$ cat config.mk
export PLATFORM = ihp-sg13g2
export DESIGN_NAME = led_scan_decoder
export DESIGN_NICKNAME = d
export VERILOG_FILES = /design/src/rtl/led_scan_decoder.sv
export SDC_FILE = /design/constraint.sdc
export NUM_CORES = 1
export LEC_CHECK = 0
export BUFFER_PORTS_ARGS = -buffer_cell sg13g2_buf_2
export CAP_MARGIN = 20
export CORE_UTILIZATION = 65
export CTS_BUF_LIST = sg13g2_buf_8
export DETAILED_ROUTE_END_ITERATION = 16
export PLACE_DENSITY_LB_ADDON = 0.2
export SKIP_LAST_GASP = 1
export SYNTH_ARGS = -nofsm -noshare
export SYNTH_HDL_FRONTEND = slang
export SYNTH_SLANG_ARGS = --single-unit
$ cat constraint.sdc
create_clock -name i_clk -period 4.2 [get_ports i_clk]
set_clock_uncertainty 0.05 [all_clocks]
set_input_delay 0.42 -clock i_clk [delete_from_list [all_inputs] [get_ports i_clk]]
set_output_delay 0.42 -clock i_clk [all_outputs]
set_load 0.02 [all_outputs]
$ cat src/rtl/led_scan_decoder.sv
// led_scan_decoder: receive-side monitor for a scanned 4-digit seven-segment bus.
// Resynchronizes the bus, waits for each digit to settle, decodes the segments
// back to BCD and publishes a complete frame with a one-cycle valid pulse.
module led_scan_decoder #(
    parameter int SETTLE_CYCLES  = 16,
    parameter int TIMEOUT_CYCLES = 2000000
) (
    input  logic        i_clk,
    input  logic        i_rst,
    input  logic [6:0]  i_led_segment,
    input  logic [3:0]  i_led_digit,
    output logic [15:0] o_digits,
    output logic        o_valid,
    output logic        o_err,
    output logic        o_timeout
);
    localparam int SW = $clog2(SETTLE_CYCLES + 1);
    localparam int TW = $clog2(TIMEOUT_CYCLES + 1);
    localparam logic [SW-1:0] SETTLE_MAX  = SW'(SETTLE_CYCLES);
    localparam logic [SW-1:0] SETTLE_LAST = SW'(SETTLE_CYCLES - 1);
    localparam logic [TW-1:0] TOUT_MAX    = TW'(TIMEOUT_CYCLES);
    localparam logic [TW-1:0] TOUT_LAST   = TW'(TIMEOUT_CYCLES - 1);

    typedef enum logic [1:0] {WAIT_SEL, SETTLE, HOLD} state_t;

    state_t           state, state_nxt;
    logic [6:0]       seg_s1, seg_s2, seg_prev;
    logic [3:0]       dig_s1, dig_s2, dig_prev;
    logic [SW-1:0]    cnt;
    logic [TW-1:0]    tcnt;
    logic [3:0][3:0]  slots;
    logic [3:0]       seen;
    logic             err_acc;
    logic             sel_ok, changed, capture, cnt_clr, cnt_inc, inv;
    logic [1:0]       idx;
    logic [3:0]       nib;

    // Two-flop synchronizer plus a one-cycle history for change detection; idle is all ones.
    always_ff @(posedge i_clk or posedge i_rst) begin
        if (i_rst) begin
            seg_s1   <= '1;
            seg_s2   <= '1;
            seg_prev <= '1;
            dig_s1   <= '1;
            dig_s2   <= '1;
            dig_prev <= '1;
        end else begin
            seg_s1   <= i_led_segment;
            seg_s2   <= seg_s1;
            seg_prev <= seg_s2;
            dig_s1   <= i_led_digit;
            dig_s2   <= dig_s1;
            dig_prev <= dig_s2;
        end
    end

    assign changed = (seg_s2 != seg_prev) || (dig_s2 != dig_prev);

    // One-cold select to digit index; anything else is treated as idle.
    always_comb begin
        sel_ok = 1'b1;
        idx    = 2'd0;
        case (dig_s2)
            4'b1110: idx = 2'd0;
            4'b1101: idx = 2'd1;
            4'b1011: idx = 2'd2;
            4'b0111: idx = 2'd3;
            default: sel_ok = 1'b0;
        endcase
    end

    // Segment pattern (g..a, active-low) back to BCD; blank is F, garbage is E.
    always_comb begin
        inv = 1'b0;
        nib = 4'hE;
        case (seg_s2)
            7'b1000000: nib = 4'd0;
            7'b1111001: nib = 4'd1;
            7'b0100100: nib = 4'd2;
            7'b0110000: nib = 4'd3;
            7'b0011001: nib = 4'd4;
            7'b0010010: nib = 4'd5;
            7'b0000011: nib = 4'd6;
            7'b1111000: nib = 4'd7;
            7'b0000000: nib = 4'd8;
            7'b0010000: nib = 4'd9;
            7'b1111111: nib = 4'hF;
            default:    inv = 1'b1;
        endcase
    end

    // FSM state register.
    always_ff @(posedge i_clk or posedge i_rst) begin
        if (i_rst) state <= WAIT_SEL;
        else       state <= state_nxt;
    end

    // Next state and settle-counter control; capture fires on the last stable cycle.
    always_comb begin
        state_nxt = state;
        capture   = 1'b0;
        cnt_clr   = 1'b0;
        cnt_inc   = 1'b0;
        case (state)
            WAIT_SEL: begin
                if (sel_ok) begin
                    state_nxt = SETTLE;
                    cnt_clr   = 1'b1;
                end
            end
            SETTLE: begin
                if (!sel_ok) begin
                    state_nxt = WAIT_SEL;
                end else if (changed) begin
                    cnt_clr = 1'b1;
                end else if (cnt == SETTLE_LAST) begin
                    capture   = 1'b1;
                    state_nxt = HOLD;
                end else begin
                    cnt_inc = 1'b1;
                end
            end
            HOLD: begin
                // Only a new digit re-arms settling; segment churn on the same digit is ignored.
                if (!sel_ok) begin
                    state_nxt = WAIT_SEL;
                end else if (dig_s2 != dig_prev) begin
                    state_nxt = SETTLE;
                    cnt_clr   = 1'b1;
                end
            end
            default: state_nxt = WAIT_SEL;
        endcase
    end

    // Saturating settle counter.
    always_ff @(posedge i_clk or posedge i_rst) begin
        if (i_rst)                             cnt <= '0;
        else if (cnt_clr)                      cnt <= '0;
        else if (cnt_inc && cnt != SETTLE_MAX) cnt <= cnt + 1'b1;
    end

    // Frame assembly, publish one cycle after the frame fills, and timeout tracking.
    always_ff @(posedge i_clk or posedge i_rst) begin
        if (i_rst) begin
            slots     <= '0;
            seen      <= '0;
            err_acc   <= 1'b0;
            tcnt      <= '0;
            o_digits  <= '0;
            o_valid   <= 1'b0;
            o_err     <= 1'b0;
            o_timeout <= 1'b0;
        end else begin
            o_valid <= 1'b0;
            o_err   <= 1'b0;
            if (seen == 4'hF) begin
                o_digits <= slots;
                o_valid  <= 1'b1;
                o_err    <= err_acc;
                seen     <= '0;
                err_acc  <= 1'b0;
            end
            if (capture) begin
                slots[idx] <= nib;
                seen[idx]  <= 1'b1;
                err_acc    <= err_acc | inv;
                tcnt       <= '0;
                o_timeout  <= 1'b0;
            end else if (tcnt != TOUT_MAX) begin
                tcnt <= tcnt + 1'b1;
                if (tcnt == TOUT_LAST) begin
                    o_timeout <= 1'b1;
                    seen      <= '0;
                    err_acc   <= 1'b0;
                end
            end
        end
    end
endmodule

$ cat ihp-sg13g2_excerpts/config.mk
# From ihp-sg13g2/config.mk (excerpt)
# A value set with ?= is a default, which the design's own settings replace.
export DONT_USE_CELLS += \
sg13g2_lgcp_1 \
sg13g2_sighold \
sg13g2_slgcp_1 \
sg13g2_dfrbp_2
export IO_PLACER_V ?= Metal2
export IO_PLACER_H ?= Metal3
export MIN_ROUTING_LAYER    ?= Metal2
export MAX_ROUTING_LAYER    ?= Metal5
$ cat ihp-sg13g2_excerpts/tech.lef
# From ihp-sg13g2/lef/sg13g2_tech.lef (excerpt)
LAYER Metal2
  TYPE ROUTING ;
  DIRECTION VERTICAL ;
  PITCH 0.48 ;
  WIDTH 0.20 ;
END Metal2
LAYER Metal3
  TYPE ROUTING ;
  DIRECTION HORIZONTAL ;
  PITCH 0.42 ;
  WIDTH 0.20 ;
END Metal3
LAYER Metal4
  TYPE ROUTING ;
  DIRECTION VERTICAL ;
  PITCH 0.48 ;
  WIDTH 0.20 ;
END Metal4
LAYER Metal5
  TYPE ROUTING ;
  DIRECTION HORIZONTAL ;
  PITCH 0.42 ;
  WIDTH 0.20 ;
END Metal5
# From ihp-sg13g2/lef/sg13g2_stdcell.lef (excerpt)
SITE CoreSite
  CLASS CORE ;
  SIZE 0.48 BY 3.78 ;
END CoreSite
$ cat ihp-sg13g2_excerpts/setRC.tcl
# From ihp-sg13g2/setRC.tcl (excerpt)
# kohm/um and pF/um, for estimates until the routed wires are extracted.
set_layer_rc -layer Metal2 -resistance 2.53519E-03 -capacitance 1.69121E-04
set_layer_rc -layer Metal3 -resistance 1.54329E-03 -capacitance 1.82832E-04
set_layer_rc -layer Metal4 -resistance 6.31424E-04 -capacitance 1.66454E-04
set_layer_rc -layer Metal5 -resistance 6.84051E-04 -capacitance 8.57431E-05
set_wire_rc -signal -resistance 2.07259E-03 -capacitance 1.73072E-04
set_wire_rc -clock -resistance 2.48603E-03 -capacitance 1.44812E-04
$ cat ihp-sg13g2_excerpts/cells.lib
/* An excerpt, not the whole library; the values are those that the flow read. It holds, for a
   selection of cell families, the type with the most instances after synthesis (run 1). Some cells
   of the worst setup path after layout (run 1) are included. Delay tables are given for some arcs
   of that path, cut to the rows and columns near its slews and loads. Of an arc's conditions, only
   those that set its delay on the path are kept. Other cells, attributes and tables are omitted. */
/* ihp-sg13g2/lib/sg13g2_stdcell_typ_1p20V_25C.lib */
library (sg13g2_stdcell_typ_1p20V_25C) {
  delay_model : table_lookup;
  capacitive_load_unit (1,pf);
  leakage_power_unit : "1pW";
  time_unit : "1ns";
  voltage_unit : "1V";
  input_threshold_pct_fall : 50;
  input_threshold_pct_rise : 50;
  nom_temperature : 25;
  nom_voltage : 1.2;
  output_threshold_pct_fall : 50;
  output_threshold_pct_rise : 50;
  slew_lower_threshold_pct_fall : 20;
  slew_lower_threshold_pct_rise : 20;
  slew_upper_threshold_pct_fall : 80;
  slew_upper_threshold_pct_rise : 80;
  operating_conditions (sg13g2_stdcell_typ_1p20V_25C) {
    process : 1;
    temperature : 25;
    voltage : 1.2;
  }
  lu_table_template (TIMING_DELAY_7x7ds1) {
    variable_1 : input_net_transition;
    variable_2 : total_output_net_capacitance;
  }
  cell (sg13g2_buf_1) {
    area : 7.2576;
    pin (X) {
      direction : "output";
      function : "A";
      timing () {
        related_pin : "A";
        timing_sense : positive_unate;
        timing_type : combinational;
        cell_rise (TIMING_DELAY_7x7ds1) {
          index_1 ("0.0966, 0.174");
          index_2 ("0.0234, 0.039");
          values ( \
            "0.149228, 0.192875", \
            "0.170779, 0.214343" \
          );
        }
      }
    }
    pin (A) {
      direction : "input";
      capacitance : 0.00226339;
    }
  }
  cell (sg13g2_dfrbpq_1) {
    area : 48.9888;
    cell_leakage_power : 510.516;
    pin (Q) {
      direction : "output";
      function : "IQ";
      timing () {
        related_pin : "CLK";
        timing_sense : non_unate;
        timing_type : rising_edge;
        cell_rise (TIMING_DELAY_7x7ds1) {
          index_1 ("0.0186, 0.0966, 0.174");
          index_2 ("0.0234, 0.039");
          values ( \
            "0.221556, 0.264872", \
            "0.259702, 0.303134", \
            "0.28525, 0.328671" \
          );
        }
      }
    }
    pin (CLK) {
      direction : "input";
      capacitance : 0.00276968;
    }
    pin (D) {
      direction : "input";
      capacitance : 0.00141962;
    }
    pin (RESET_B) {
      direction : "input";
      capacitance : 0.00508666;
    }
    ff (IQ,IQN) {
      clear : "RESET_B'";
      clocked_on : "CLK";
      next_state : "D";
    }
  }
  cell (sg13g2_inv_1) {
    area : 5.4432;
    cell_leakage_power : 63.0032;
    pin (Y) {
      direction : "output";
      function : "!(A)";
    }
    pin (A) {
      direction : "input";
      capacitance : 0.00286745;
    }
  }
  cell (sg13g2_mux2_1) {
    area : 18.144;
    cell_leakage_power : 246.339;
    pin (X) {
      direction : "output";
      function : "(!S*A0)+(S*A1)";
    }
    pin (A0) {
      direction : "input";
      capacitance : 0.00278055;
    }
    pin (A1) {
      direction : "input";
      capacitance : 0.00288461;
    }
    pin (S) {
      direction : "input";
      capacitance : 0.00505031;
    }
  }
  cell (sg13g2_nand4_1) {
    area : 10.8864;
    pin (Y) {
      direction : "output";
      function : "!(A*B*C*D)";
      timing () {
        related_pin : "D";
        timing_sense : negative_unate;
        timing_type : combinational;
        cell_fall (TIMING_DELAY_7x7ds1) {
          index_1 ("0.0186, 0.0966, 0.174");
          index_2 ("0.001, 0.0234, 0.039");
          values ( \
            "0.0829563, 0.26089, 0.383439", \
            "0.108794, 0.289985, 0.412895", \
            "0.1265, 0.313436, 0.436884" \
          );
        }
      }
    }
    pin (A) {
      direction : "input";
      capacitance : 0.00287103;
    }
    pin (B) {
      direction : "input";
      capacitance : 0.00301034;
    }
    pin (C) {
      direction : "input";
      capacitance : 0.00302907;
    }
    pin (D) {
      direction : "input";
      capacitance : 0.00299934;
    }
  }
  cell (sg13g2_nor2_1) {
    area : 7.2576;
    cell_leakage_power : 82.9235;
    pin (Y) {
      direction : "output";
      function : "!(A+B)";
      timing () {
        related_pin : "A";
        timing_sense : negative_unate;
        timing_type : combinational;
        cell_fall (TIMING_DELAY_7x7ds1) {
          index_1 ("0.0966, 0.174");
          index_2 ("0.001, 0.0234, 0.039");
          values ( \
            "0.0514367, 0.123247, 0.160424", \
            "0.0665129, 0.158645, 0.202051" \
          );
        }
      }
    }
    pin (A) {
      direction : "input";
      capacitance : 0.00304068;
    }
    pin (B) {
      direction : "input";
      capacitance : 0.00291906;
    }
  }
  cell (sg13g2_nor2b_2) {
    area : 12.7008;
    pin (Y) {
      direction : "output";
      function : "!(A+!B_N)";
      timing () {
        related_pin : "B_N";
        timing_sense : positive_unate;
        timing_type : combinational;
        cell_rise (TIMING_DELAY_7x7ds1) {
          index_1 ("0.0966, 0.174, 0.3294, 0.6408");
          index_2 ("0.001, 0.0468, 0.078");
          values ( \
            "0.116584, 0.252127, 0.34221", \
            "0.14183, 0.278166, 0.368214", \
            "0.178896, 0.316831, 0.406917", \
            "0.230183, 0.372619, 0.462722" \
          );
        }
      }
    }
    pin (A) {
      direction : "input";
      capacitance : 0.00567165;
    }
    pin (B_N) {
      direction : "input";
      capacitance : 0.00268047;
    }
  }
  cell (sg13g2_nor4_2) {
    area : 21.7728;
    pin (Y) {
      direction : "output";
      function : "!(A+B+C+D)";
      timing () {
        related_pin : "A";
        timing_sense : negative_unate;
        timing_type : combinational;
        cell_rise (TIMING_DELAY_7x7ds1) {
          index_1 ("0.174, 0.3294");
          index_2 ("0.001, 0.0468, 0.078");
          values ( \
            "0.153314, 0.431654, 0.616906", \
            "0.175937, 0.465974, 0.651832" \
          );
        }
      }
    }
    pin (A) {
      direction : "input";
      capacitance : 0.00575888;
    }
    pin (B) {
      direction : "input";
      capacitance : 0.00571716;
    }
    pin (C) {
      direction : "input";
      capacitance : 0.00567206;
    }
    pin (D) {
      direction : "input";
      capacitance : 0.00553397;
    }
  }
  cell (sg13g2_xnor2_1) {
    area : 14.5152;
    cell_leakage_power : 194.767;
    pin (Y) {
      direction : "output";
      function : "!(A^B)";
      timing () {
        related_pin : "A";
        timing_sense : positive_unate;
        timing_type : combinational;
        when : "B";
        cell_rise (TIMING_DELAY_7x7ds1) {
          index_1 ("0.0186, 0.0966, 0.174");
          index_2 ("0.001, 0.0234");
          values ( \
            "0.0729248, 0.140903", \
            "0.10391, 0.172873", \
            "0.125105, 0.195179" \
          );
        }
      }
    }
    pin (A) {
      direction : "input";
      capacitance : 0.00562179;
    }
    pin (B) {
      direction : "input";
      capacitance : 0.00508831;
    }
  }
}
# Word level (Yosys, flattened, before mapping)
# Cells that the tools add are included.
# totals
regBits	101
input_bits	13
out_inout_bits	19
wordCells	111
# classes
addsub	2
magnitude_cmp	2
n_eq_ne	27
muxes	47
n_bitwise	2
n_reduce_logical	12
# op_table
cell	n
one-hot mux 4 bit (11 select lines)	1
2-to-1 mux 21 bit	2
equality test 7 bit, second input constant	4
2-to-1 mux 1 bit	25
adder 21 x 1 -> 21 bit, second input constant	1
equality test 21 bit, second input constant	1
equality test 7 x 5 -> 1 bit, second input constant	3
inequality test 21 bit, second input constant	1
2-to-1 mux 4 bit	5
bitwise mux 16 bit	1
equality test 4 bit, second input constant	4
equality test 7 x 6 -> 1 bit, second input constant	2
2-to-1 mux 2 bit	6
one-hot mux 2 bit (3 select lines)	2
OR reduction 11 bit	1
2-to-1 mux 5 bit	2
inequality test 3 bit, second input constant	3
demux 4 bit (select 2 bit)	1
equality test 7 x 2 -> 1 bit, second input constant	1
zero test 7 bit	1
inequality test 7 bit	1
nonzero test 2 bit	3
adder 5 x 1 -> 5 bit, second input constant	1
equality test 5 x 4 -> 1 bit, second input constant	1
18 further kinds	19

# Longest topological paths before layout
# Gate-level depths: netlist (run 1).
# logic_depth
depth_word	8
ltp_mapped	8
depth_no_buf	6

# Least setup slack after synthesis (run 1)
# Ideal clock, no wire load.
# synth_timing
kind	register -> register
from	register dig_s2[3]
to	register slots[12] (netlist name)
setup_time_ns	0.118
arrival_time_ns	1.243
t_required_ns	4.032
setup_slack_ns	2.789
path_stages_with_launch	8
n_path_buf	1
period_less_slack_ns	1.411
path_cell_list	dfrbpq_1 xnor2_1 nand4_1 nor4_2 nor2b_2 buf_8 nand2_2 mux2_1
# synth_via
elab_chain_cells	7
elab_cells_between_ends	18
classes_between	order compare (2); eq/ne (5); mux (8); reduce/logical (3)
# synth_lines
element	line_no	text
from (decl)	28	logic [3:0] dig_s1, dig_s2, dig_prev;
from (signal assigned)	52	dig_s2 <= dig_s1;
equality test 4 x 3 -> 1 bit or equality test 4 bit (tied branches)	63	case (dig_s2)
one-hot mux 2 bit (3 select lines)	63	
< comparator 2 x 3 -> 1 bit (not written as such) or greater-or-equal comparator 2 x 1 -> 1 bit (tied branches)	165	slots[idx] <= nib;
logical AND 1 bit (not written as such)	165	
2-to-1 mux 4 bit (not written as such)	165	
demux 4 bit (select 2 bit)	165	
bitwise mux 16 bit	165	
to (signal, indexed assignment)	165	
to (decl)	31	logic [3:0][3:0] slots;
# Parallel ways exist; a longest one is shown, timed or not.
# A chain may end at the register's enable or synchronous reset.

# Worst setup path in the final report (run 1)
# layout_timing
from	register dig_s2[3]
to	register tcnt[14]
# layout_via
elab_chain_cells	6
elab_cells_between_ends	13
classes_between	eq/ne (5); mux (5); reduce/logical (3)
# layout_lines
element	line_no	text
equality test 4 x 3 -> 1 bit (tied with other cells)	63	
OR reduction 4 bit (no source line) or logical OR 1 bit (tied branches)	n/a	
2-to-1 mux 1 bit (on tied branches)	63, 114	
2-to-1 mux 1 bit *	112	if (!sel_ok) begin
2-to-1 mux 1 bit *	104	case (state)
2-to-1 mux 21 bit or nonzero test 2 bit (tied branches)	n/a	
to (signal assigned)	171	tcnt <= tcnt + 1'b1;
to (decl)	30	logic [TW-1:0] tcnt;
# Every way passes the cells marked *; elsewhere a longest branch is shown, timed or not.

# The excerpt's cells in the synthesized netlist (run 1)
# synth_cell_usage
cell_type	n	area_um2
dfrbpq_1	101	4947.9
nor2_1	38	275.8
mux2_1	27	489.9
xnor2_1	25	362.9
inv_1	25	136.1
nand4_1	9	98.0
buf_1	6	43.5
nor4_2	1	21.8
nor2b_2	1	12.7
types not in the excerpt (23)	137	1418.8
all cells	370	7807.3

# Worst setup path after layout (run 1), arc by arc
# Loads are pin plus wire capacitance. Wire resistance can move a delay away from a plain table lookup.
# layout_path_start
kind	register -> register
launch_clock_arrival_ns	0.2272
# layout_path_arcs
cell_type	arc	edge_in_out	input_wire_delay_ns	input_slew_ns	output_load_pF	cell_delay_ns	t_out_ns
dfrbpq_1	CLK -> Q	rise -> rise	0.0000	0.0304	0.0322	0.2514	0.4786
xnor2_1	A -> Y	rise -> rise	0.0006	0.1361	0.0041	0.1244	0.6036
nand4_1	D -> Y	rise -> fall	0.0000	0.0735	0.0197	0.2516	0.8552
nor4_2	A -> Y	fall -> rise	0.0002	0.2433	0.0202	0.2824	1.1378
nor2b_2	B_N -> Y	rise -> rise	0.0002	0.2353	0.0235	0.2236	1.3616
buf_1	A -> X	rise -> rise	0.0002	0.1222	0.0385	0.1981	1.5599
buf_1	A -> X	rise -> rise	0.0008	0.1624	0.0352	0.2002	1.7609
nor2_1	A -> Y	rise -> fall	0.0002	0.1493	0.0054	0.0786	1.8397
# layout_capture
arrival_time_ns	1.8397
t_required_ns	4.2559
setup_slack_ns	2.4162

==> results.sh, run 1 <==
export IMPL_global_route_wire_length_before_repair_um=16310
export IMPL_firstDrtPassIters=4
export IMPL_finalSetupTns_ns=0
export IMPL_cts_made_buffers=17
export IMPL_worst_setup_hold_path_clk_slew_ns=0.03
export IMPL_most_common_cell_after_layout_fill_and_taps_aside="dfrbpq_1"
export IMPL_final_nets=445
export IMPL_cts_h_tree_lvls=4
export IMPL_buffer_ports_inserted=31
export IMPL_area_delta_synth_final_pct=9.807
export IMPL_timing_worst_setup_path_type="flop to flop"
export IMPL_die_width_um=144.6
export IMPL_dr_total_vias=2648
export IMPL_critical_path_peak_fanout=8
export IMPL_tightestPinTransition_ns=0.3439
export IMPL_count_of_antenna_diodes_in_the_layout=0
export IMPL_synth_compound_area_share=0.03881
export IMPL_timing_critical_path_from_type="flop"
export IMPL_die_area_um2=20910
export IMPL_post_drt_via_cell_ratio=6.005
export IMPL_seq_area_frac_synth=0.6337
export IMPL_floorplan_core_area_um2=11530
export IMPL_violations_in_the_final_reports="fanout limit"
export IMPL_cellInternalPower_mw=1.621
export IMPL_synthesis_area_um2=7807
export IMPL_final_design_area_no_fill_um2=8573
export IMPL_synth_xor_xnor_area_share=0.06693
export IMPL_fillCellCount=459
export IMPL_gr_total_overflow=0
export IMPL_cpPeakStageDelay_ns=0.28
export IMPL_detail_route_wl_per_cell_um=22.29
export IMPL_pwr_share_seq=0.698
export IMPL_synth_seq_cells=101
export IMPL_first_global_vias=2747
export IMPL_cts_tree="built"
export IMPL_fanout_violations=1
export IMPL_max_slew_margin_rel=0.8629
export IMPL_num_tap_cells=0
export IMPL_detail_route_antenna_nets=0
export IMPL_post_route_period_util=0.4247
export IMPL_peakVddDrop_mv=2.887
export IMPL_power_switching_mw=0.2536
export IMPL_syn_avg_cell_area_um2=21.10
export IMPL_synth_lib_cells_used_distinct=32
export IMPL_max_cap_violations=0
export IMPL_critical_path_most_common_cell="buf_1"
export IMPL_detailed_place_area_um2=8112
export IMPL_min_period_ns=1.784
export IMPL_critPathSlowestCell="nor4_2"
export IMPL_ctsResizeCount=0
export IMPL_grt_start_max_net_pins=17
export IMPL_initialDrtViolationCount=120
export IMPL_synthMuxAreaShare=0.06275
export IMPL_synthesis_yosys_warnings=1
export IMPL_hold_viol=0
export IMPL_hpwlAfterDp_um=7359
export IMPL_power_static_leakage_nw=240.8
export IMPL_cp_end_kind="flop"
export IMPL_ios=32
export IMPL_mappedNetlistNets=383
export IMPL_netSwitchingFraction=0.1353
export IMPL_cts_buffer_depth=2
export IMPL_finalWirelength_um=9831
export IMPL_cts_hold_buffers_added=0
export IMPL_rsz0062_at_grt="no"
export IMPL_clock_share_of_power=0.279
export IMPL_antenna_found_initial=0
export IMPL_power_per_cell_area_nw_per_um2=218.7
export IMPL_synthSimpleGateAreaFrac=0.1592
export IMPL_cts_setup_buffers=0
export IMPL_worstPathCellList="xnor2_1, nand4_1, nor4_2, nor2b_2, buf_1, buf_1, nor2_1"
export IMPL_fmaxAchievable_mhz=560.6
export IMPL_fp_row_count=28
export IMPL_status="finished, violations left"
export IMPL_utilization=0.7434
export IMPL_worstPathBufferInverterCount=2
export IMPL_layout_cells_most_common_list="dfrbpq_1, nor2_1, inv_1"
export IMPL_worst_ep_arrival_time_ns=1.84
export IMPL_synth_comb_area_leader="simple AND/OR/NAND/NOR gates"
export IMPL_comb_power_share=0.023
export IMPL_globalRouteTotalUtil=0.06785
export IMPL_floorplan_initialDensity=0.6770
export IMPL_routabilityCongestion=0.4852
export IMPL_detail_route_drc_violations=0
export IMPL_clkSinkCount=101
export IMPL_timing_critical_path_required_ns=4.26
export IMPL_final_seq_area_um2=4948
export IMPL_synthFlopType="dfrbpq_1"
export IMPL_syn_instance_count=370
export IMPL_cts_root_buffer="buf_8"
export IMPL_family_with_the_most_delay_on_the_worst_path="simple AND/OR/NAND/NOR gates"
export IMPL_final_max_slew_violation_count=0
export IMPL_die_height_um=144.6
export IMPL_holdCritPathClass="flop to flop"
export IMPL_clock_latency_ns=0.23
export IMPL_drive_gt1_frac=0.1179
export IMPL_multi_input_area_um2=2558
export IMPL_setup_viol_count_final=0
==> power by group through the flow <==
stage,combinational [mW],clock [mW],sequential (mW)
after CTS,0.0428,0.537,1.31
after global routing,0.0477,0.571,1.31
after detailed placement,0.0426,0,1.32
after floorplan,0.0308,0,1.32
final,0.0424,0.524,1.31
after global placement,0.0414,0,1.32
==> registers in the layout, indices dropped and copies added (netlist names), 4 cells and up <==
register,count
slots,16
seg_prev,7
seg_s2,7
cnt,5
dig_s2,4
dig_s1,4
tcnt,21
seg_s1,7
o_digits,16
dig_prev,4
seen,4
==> final timing paths <==
kind	start	to	slack, ns	depth (start not counted)
setup reg to reg	dig_s2[3]$_DFF_PP1_	tcnt[14]$_DFFE_PP0P_	2.42	7
max in group asynchronous	i_rst	o_digits[4]$_DFFE_PP0P_	2.77	6
min in group asynchronous	i_rst	seg_s2[6]$_DFF_PP1_	0.43	2
setup / recovery	dig_s2[3]$_DFF_PP1_	tcnt[14]$_DFFE_PP0P_	2.42	7
hold reg to reg	dig_s1[2]$_DFF_PP1_	dig_s2[2]$_DFF_PP1_	0.14	0
hold / removal	dig_s1[2]$_DFF_PP1_	dig_s2[2]$_DFF_PP1_	0.14	0
==> cells by family (layout without fill, tap and decap cells) <==
kind of cell,after synthesis,in the layout
xor gates and xnor gates,36,36
and+or+nand+nor,135,135
AOI/OAI and AO/OA,32,32
muxes,27,27
DFF,101,101
buffers and inverters,39,110
==> area by class of cell <==
class,instances,share of cell area
clock buffer,17,0.04677
inverter,25,0.01587
timing repair buffer,57,0.05481
sequential,101,0.5771
multi-input combinational,230,0.2984
clock inverter,11,0.006984
==> cell usage after synthesis (2+ instances only) <==
cell / count / area share
a21o_1: 3 / 0.0049
a21oi_1: 13 / 0.015
and2_1: 8 / 0.0093
and3_1: 2 / 0.0033
and4_1: 5 / 0.0093
buf_1: 6 / 0.0056
buf_2: 4 / 0.0046
buf_8: 3 / 0.0091
dfrbpq_1: 101 / 0.63
inv_1: 25 / 0.017
mux2_1: 27 / 0.063
nand2_1: 17 / 0.016
nand2b_1: 6 / 0.0070
nand3_1: 13 / 0.015
nand3b_1: 3 / 0.0049
nand4_1: 9 / 0.013
nor2_1: 38 / 0.035
nor2b_1: 7 / 0.0081
nor3_1: 10 / 0.012
nor4_1: 7 / 0.0098
o21ai_1: 15 / 0.017
or2_1: 2 / 0.0023
or3_1: 2 / 0.0033
or4_1: 2 / 0.0037
xnor2_1: 25 / 0.046
xor2_1: 11 / 0.020
==> routing by layer <==
metal / vias to the layer above / GRT usage / wire (µm)
Metal1: 1459 / - / -
Metal2: 1164 / 0.1724 / 5464
Metal3: 25 / 0.1068 / 4286
Metal4: 0 / 0.0002182 / 81
Metal5: - / 0 / 0
==> stage by stage <==
step | instances | power (mW) | hold WS, ns | worst slack (ns)
2_1_floorplan | 370 | 1.355 | 0.1336 | 1.784
3_3_place_gp | 413 | 1.361 | 0.1336 | 2.520
3_5_place_dp | 413 | 1.363 | 0.1342 | 2.437
4_1_cts | 441 | 1.888 | 0.1431 | 2.419
5_1_grt | 441 | 1.928 | 0.1477 | 2.237
6_report | 441 | 1.875 | 0.1424 | 2.416
No activity file was read; power rests on OpenSTA's default activity.
==> inputs of run 2 (changes only) <==
--- a/config.mk
+++ b/config.mk
@@ -5,9 +5,10 @@
 export SDC_FILE = /design/constraint.sdc
 export NUM_CORES = 1
 export LEC_CHECK = 0
+export ABC_AREA = 1
 export BUFFER_PORTS_ARGS = -buffer_cell sg13g2_buf_2
 export CAP_MARGIN = 20
-export CORE_UTILIZATION = 65
+export CORE_UTILIZATION = 54
 export CTS_BUF_LIST = sg13g2_buf_8
 export DETAILED_ROUTE_END_ITERATION = 16
 export PLACE_DENSITY_LB_ADDON = 0.2
==> constraint.sdc (replaced) <==
create_clock -name i_clk -period 1.5 [get_ports i_clk]
set_clock_uncertainty 0.05 [all_clocks]
set_input_delay 0.15 -clock i_clk [delete_from_list [all_inputs] [get_ports i_clk]]
set_output_delay 0.15 -clock i_clk [all_outputs]
set_load 0.02 [all_outputs]
==> run 2 against run 1 <==
Compared with the run above: largest power group unchanged; non-clock buffer count increased by 28; setup slack got worse by 2.3 ns; critical endpoint is now slots[2]$_DFFE_PP0P_; flip-flop and latch count unchanged; final area increased by 9.1%; register-to-register slack got worse by 2.3 ns; count of clock-buffer cells in the layout unchanged; the flow still finishes with violations (fanout limit); sequential share of layout area decreased by 4.7 points; final cell count increased by 30%; routed wire length increased by 17%.
==> results.sh, run 2 <==
export IMPL_fmaxAchievable_mhz=713.8
export IMPL_worst_setup_hold_path_clk_slew_ns=0.03
export IMPL_holdCritPathClass="flop to flop"
export IMPL_power_per_cell_area_nw_per_um2=568.5
export IMPL_syn_instance_count=465
export IMPL_detail_route_antenna_nets=0
export IMPL_dr_total_vias=3245
export IMPL_total_power_mw=5.315
export IMPL_drive_gt1_frac=0.1466
export IMPL_timing_critical_path_required_ns=1.56
export IMPL_place_ws_ns=0.02535
export IMPL_cts_tree="built"
export IMPL_timing_critical_path_from_type="flop"
export IMPL_clkSinkCount=101
export IMPL_final_nets=577
export IMPL_die_width_um=157.4
export IMPL_rsz0062_at_grt="yes"
export IMPL_die_area_um2=24760
export IMPL_hpwlAfterDp_um=8623
export IMPL_count_of_antenna_diodes_in_the_layout=0
export IMPL_yosys_top_cells_area="dfrbpq_1, nand2_1, nor2_1, mux2_1, nor3_1"
export IMPL_finalWirelength_um=11450
export IMPL_status="finished, violations left"
export IMPL_synthFlopType="dfrbpq_1"
export IMPL_cts_made_buffers=17
export IMPL_cp_end_kind="flop"
export IMPL_max_cap_violations=0
export IMPL_fanout_violations=1
export IMPL_initialDrtViolationCount=165
export IMPL_post_drt_via_cell_ratio=5.663
export IMPL_synthesis_area_um2=8085
export IMPL_worst_r2r_startpoint="dig_s2[3]$_DFF_PP1_"
export IMPL_gr_total_overflow=0
export IMPL_detail_route_wl_per_cell_um=19.99
export IMPL_cts_root_buffer="buf_8"
export IMPL_most_common_cell_after_layout_fill_and_taps_aside="nand2_1"
export IMPL_global_route_wire_length_before_repair_um=19580
export IMPL_cts_h_tree_lvls=4
export IMPL_critical_path_peak_fanout=6
export IMPL_clock_latency_ns=0.23
export IMPL_floorplan_initialDensity=0.5482
export IMPL_post_synth_top_area_cell="dfrbpq_1"
export IMPL_setup_viol_count_final=0
export IMPL_reg2reg_slack_ns=0.1
export IMPL_firstDrtPassIters=4
export IMPL_finalSetupTns_ns=0
export IMPL_timing_worst_setup_path_type="flop to flop"
export IMPL_reg_largest_list="tcnt x21, o_digits x16, slots x16"
export IMPL_min_period_ns=1.401
export IMPL_registers_top_by_ff_count="tcnt"
export IMPL_synth_commonest_cells="nand2_1, dfrbpq_1, inv_1"
export IMPL_utilization=0.6340
export IMPL_synthesis_yosys_warnings=1
export IMPL_fp_row_count=32
export IMPL_worst_slack_ns=0.09900
export IMPL_worstReg2RegEnd="slots[2]$_DFFE_PP0P_"
export IMPL_grt_start_max_net_pins=17
export IMPL_cts_buffer_depth=2
export IMPL_mappedNetlistNets=478
export IMPL_tightestPinTransition_ns=0.4636
export IMPL_num_tap_cells=0
export IMPL_routabilityCongestion=0.4689
export IMPL_ios=32
export IMPL_syn_avg_cell_area_um2=17.39
export IMPL_worst_ep_arrival_time_ns=1.46
export IMPL_synth_lib_cells_used_distinct=25
export IMPL_area_delta_synth_final_pct=15.64
export IMPL_layout_cells_most_common_list="nand2_1, dfrbpq_1, inv_1"
export IMPL_first_global_vias=3304
export IMPL_floorplan_core_area_um2=14750
export IMPL_max_slew_margin_rel=0.8151
export IMPL_synth_seq_cells=101
export IMPL_hold_viol=0
export IMPL_power_static_leakage_nw=392.8
export IMPL_hold_start="dig_s1[0]$_DFF_PP1_"
export IMPL_detail_route_drc_violations=0
export IMPL_hold_path_end="dig_s2[0]$_DFF_PP1_"
export IMPL_largest_reg_flops=21
export IMPL_finish_cell_count_without_fillers=573
export IMPL_buffer_ports_inserted=31
export IMPL_fillCellCount=723
export IMPL_die_height_um=157.4
export IMPL_r2r_cells=9
export IMPL_startpoint="dig_s2[3]$_DFF_PP1_"
export IMPL_globalRouteTotalUtil=0.06828
export IMPL_seq_area_frac_synth=0.6120
export IMPL_timing_hold_worst_path_depth=0
export IMPL_final_max_slew_violation_count=0
export IMPL_post_route_period_util=0.9340
export IMPL_placed_cells=526
export IMPL_post_synth_top_count_cell="nand2_1"
export IMPL_violations_in_the_final_reports="fanout limit"
export IMPL_peakVddDrop_mv=17.35
export IMPL_synth_top_cell_area_share=0.6120
export IMPL_antenna_found_initial=0
## run 2: cell count changes after synthesis, moves of 8 or more
| cell | previous run | this run |
|---|---|---|
| nand2_1 | 17 | 115 |
| o21ai_1 | 15 | 1 |
| and2_1 | 8 | 0 |
| xnor2_1 | 25 | 11 |
| inv_1 | 25 | 49 |
| nor3_1 | 10 | 31 |
| nand3_1 | 13 | 29 |
| mux2_1 | 27 | 16 |
| nor2_1 | 38 | 46 |
## run 2: worst max path at each step
stage,slack (ns),end,cells past startpoint
2_1_floorplan,0.21,cnt[0]$_DFFE_PP0P_,1
3_3_place_gp,0.11,slots[3]$_DFFE_PP0P_,9
3_5_place_dp,0.03,slots[3]$_DFFE_PP0P_,9
4_1_cts,0.01,slots[3]$_DFFE_PP0P_,9
5_1_grt,-0.02,slots[2]$_DFFE_PP0P_,9
6_report,0.1,slots[2]$_DFFE_PP0P_,9
## run 2: cells by family after synthesis
kind of cell | share of synthesized area
AOI/OAI and AO/OA | 0.01459
xor gates and xnor gates | 0.02693
buffers and inverters | 0.04062
DFF | 0.6120
muxes | 0.03591
and+or+nand+nor | 0.2700
## run 2: what timing repair did
item	4_1_cts	5_1_grt
hold endpoints to repair	11	0
resized for setup	0	11
setup endpoints to repair	0	41
setup buffers	0	8
hold buffers	11	0
## run 2: area by class of cell
cell class	instances	area, µm²	share of cell area
sequential	101	4961	0.5306
multi-input combinational	308	2827	0.3023
timing repair buffer	85	818.3	0.08752
clock buffer	17	401.0	0.04289
inverter	51	283.0	0.03027
clock inverter	11	59.88	0.006404
## run 2: critical path, stage by stage (launching register included)
cell and delay [ns]:
dfrbpq_1 0.21, xor2_1 0.13, nor2_1 0.10, nand2_2 0.09, nor3_2 0.22, nand2_2 0.15
buf_1 0.12, nor2b_2 0.10, nand2_1 0.07, nand2_1 0.04
## run 2: per-layer routing
| layer | global-route usage | part of all wire | wire [µm] | vias up |
|---|---|---|---|---|
| Metal4 | 0.0009230 | 0.024 | 278 | 2 |
| Metal1 | - | - | - | 1765 |
| Metal5 | 0 | 0.000087 | 1 | - |
| Metal3 | 0.1046 | 0.42 | 4860 | 63 |
| Metal2 | 0.1756 | 0.55 | 6314 | 1415 |
## run 2: report_power, final
| group | switching [mW] | internal (mW) |
|---|---|---|
| clock network | 0.636 | 0.848 |
| registers | 0.0192 | 3.65 |
| logic | 0.0901 | 0.0701 |
| total | 0.745 | 4.57 |
## run 2: through the flow
stage | area [µm²] | hold WS, ns
floorplan | 8087 | 0.1336
global placement | 8611 | 0.1344
detailed placement | 8618 | 0.1342
CTS | 9259 | 0.1447
global route | 9350 | 0.1459
finish | 9350 | 0.1426
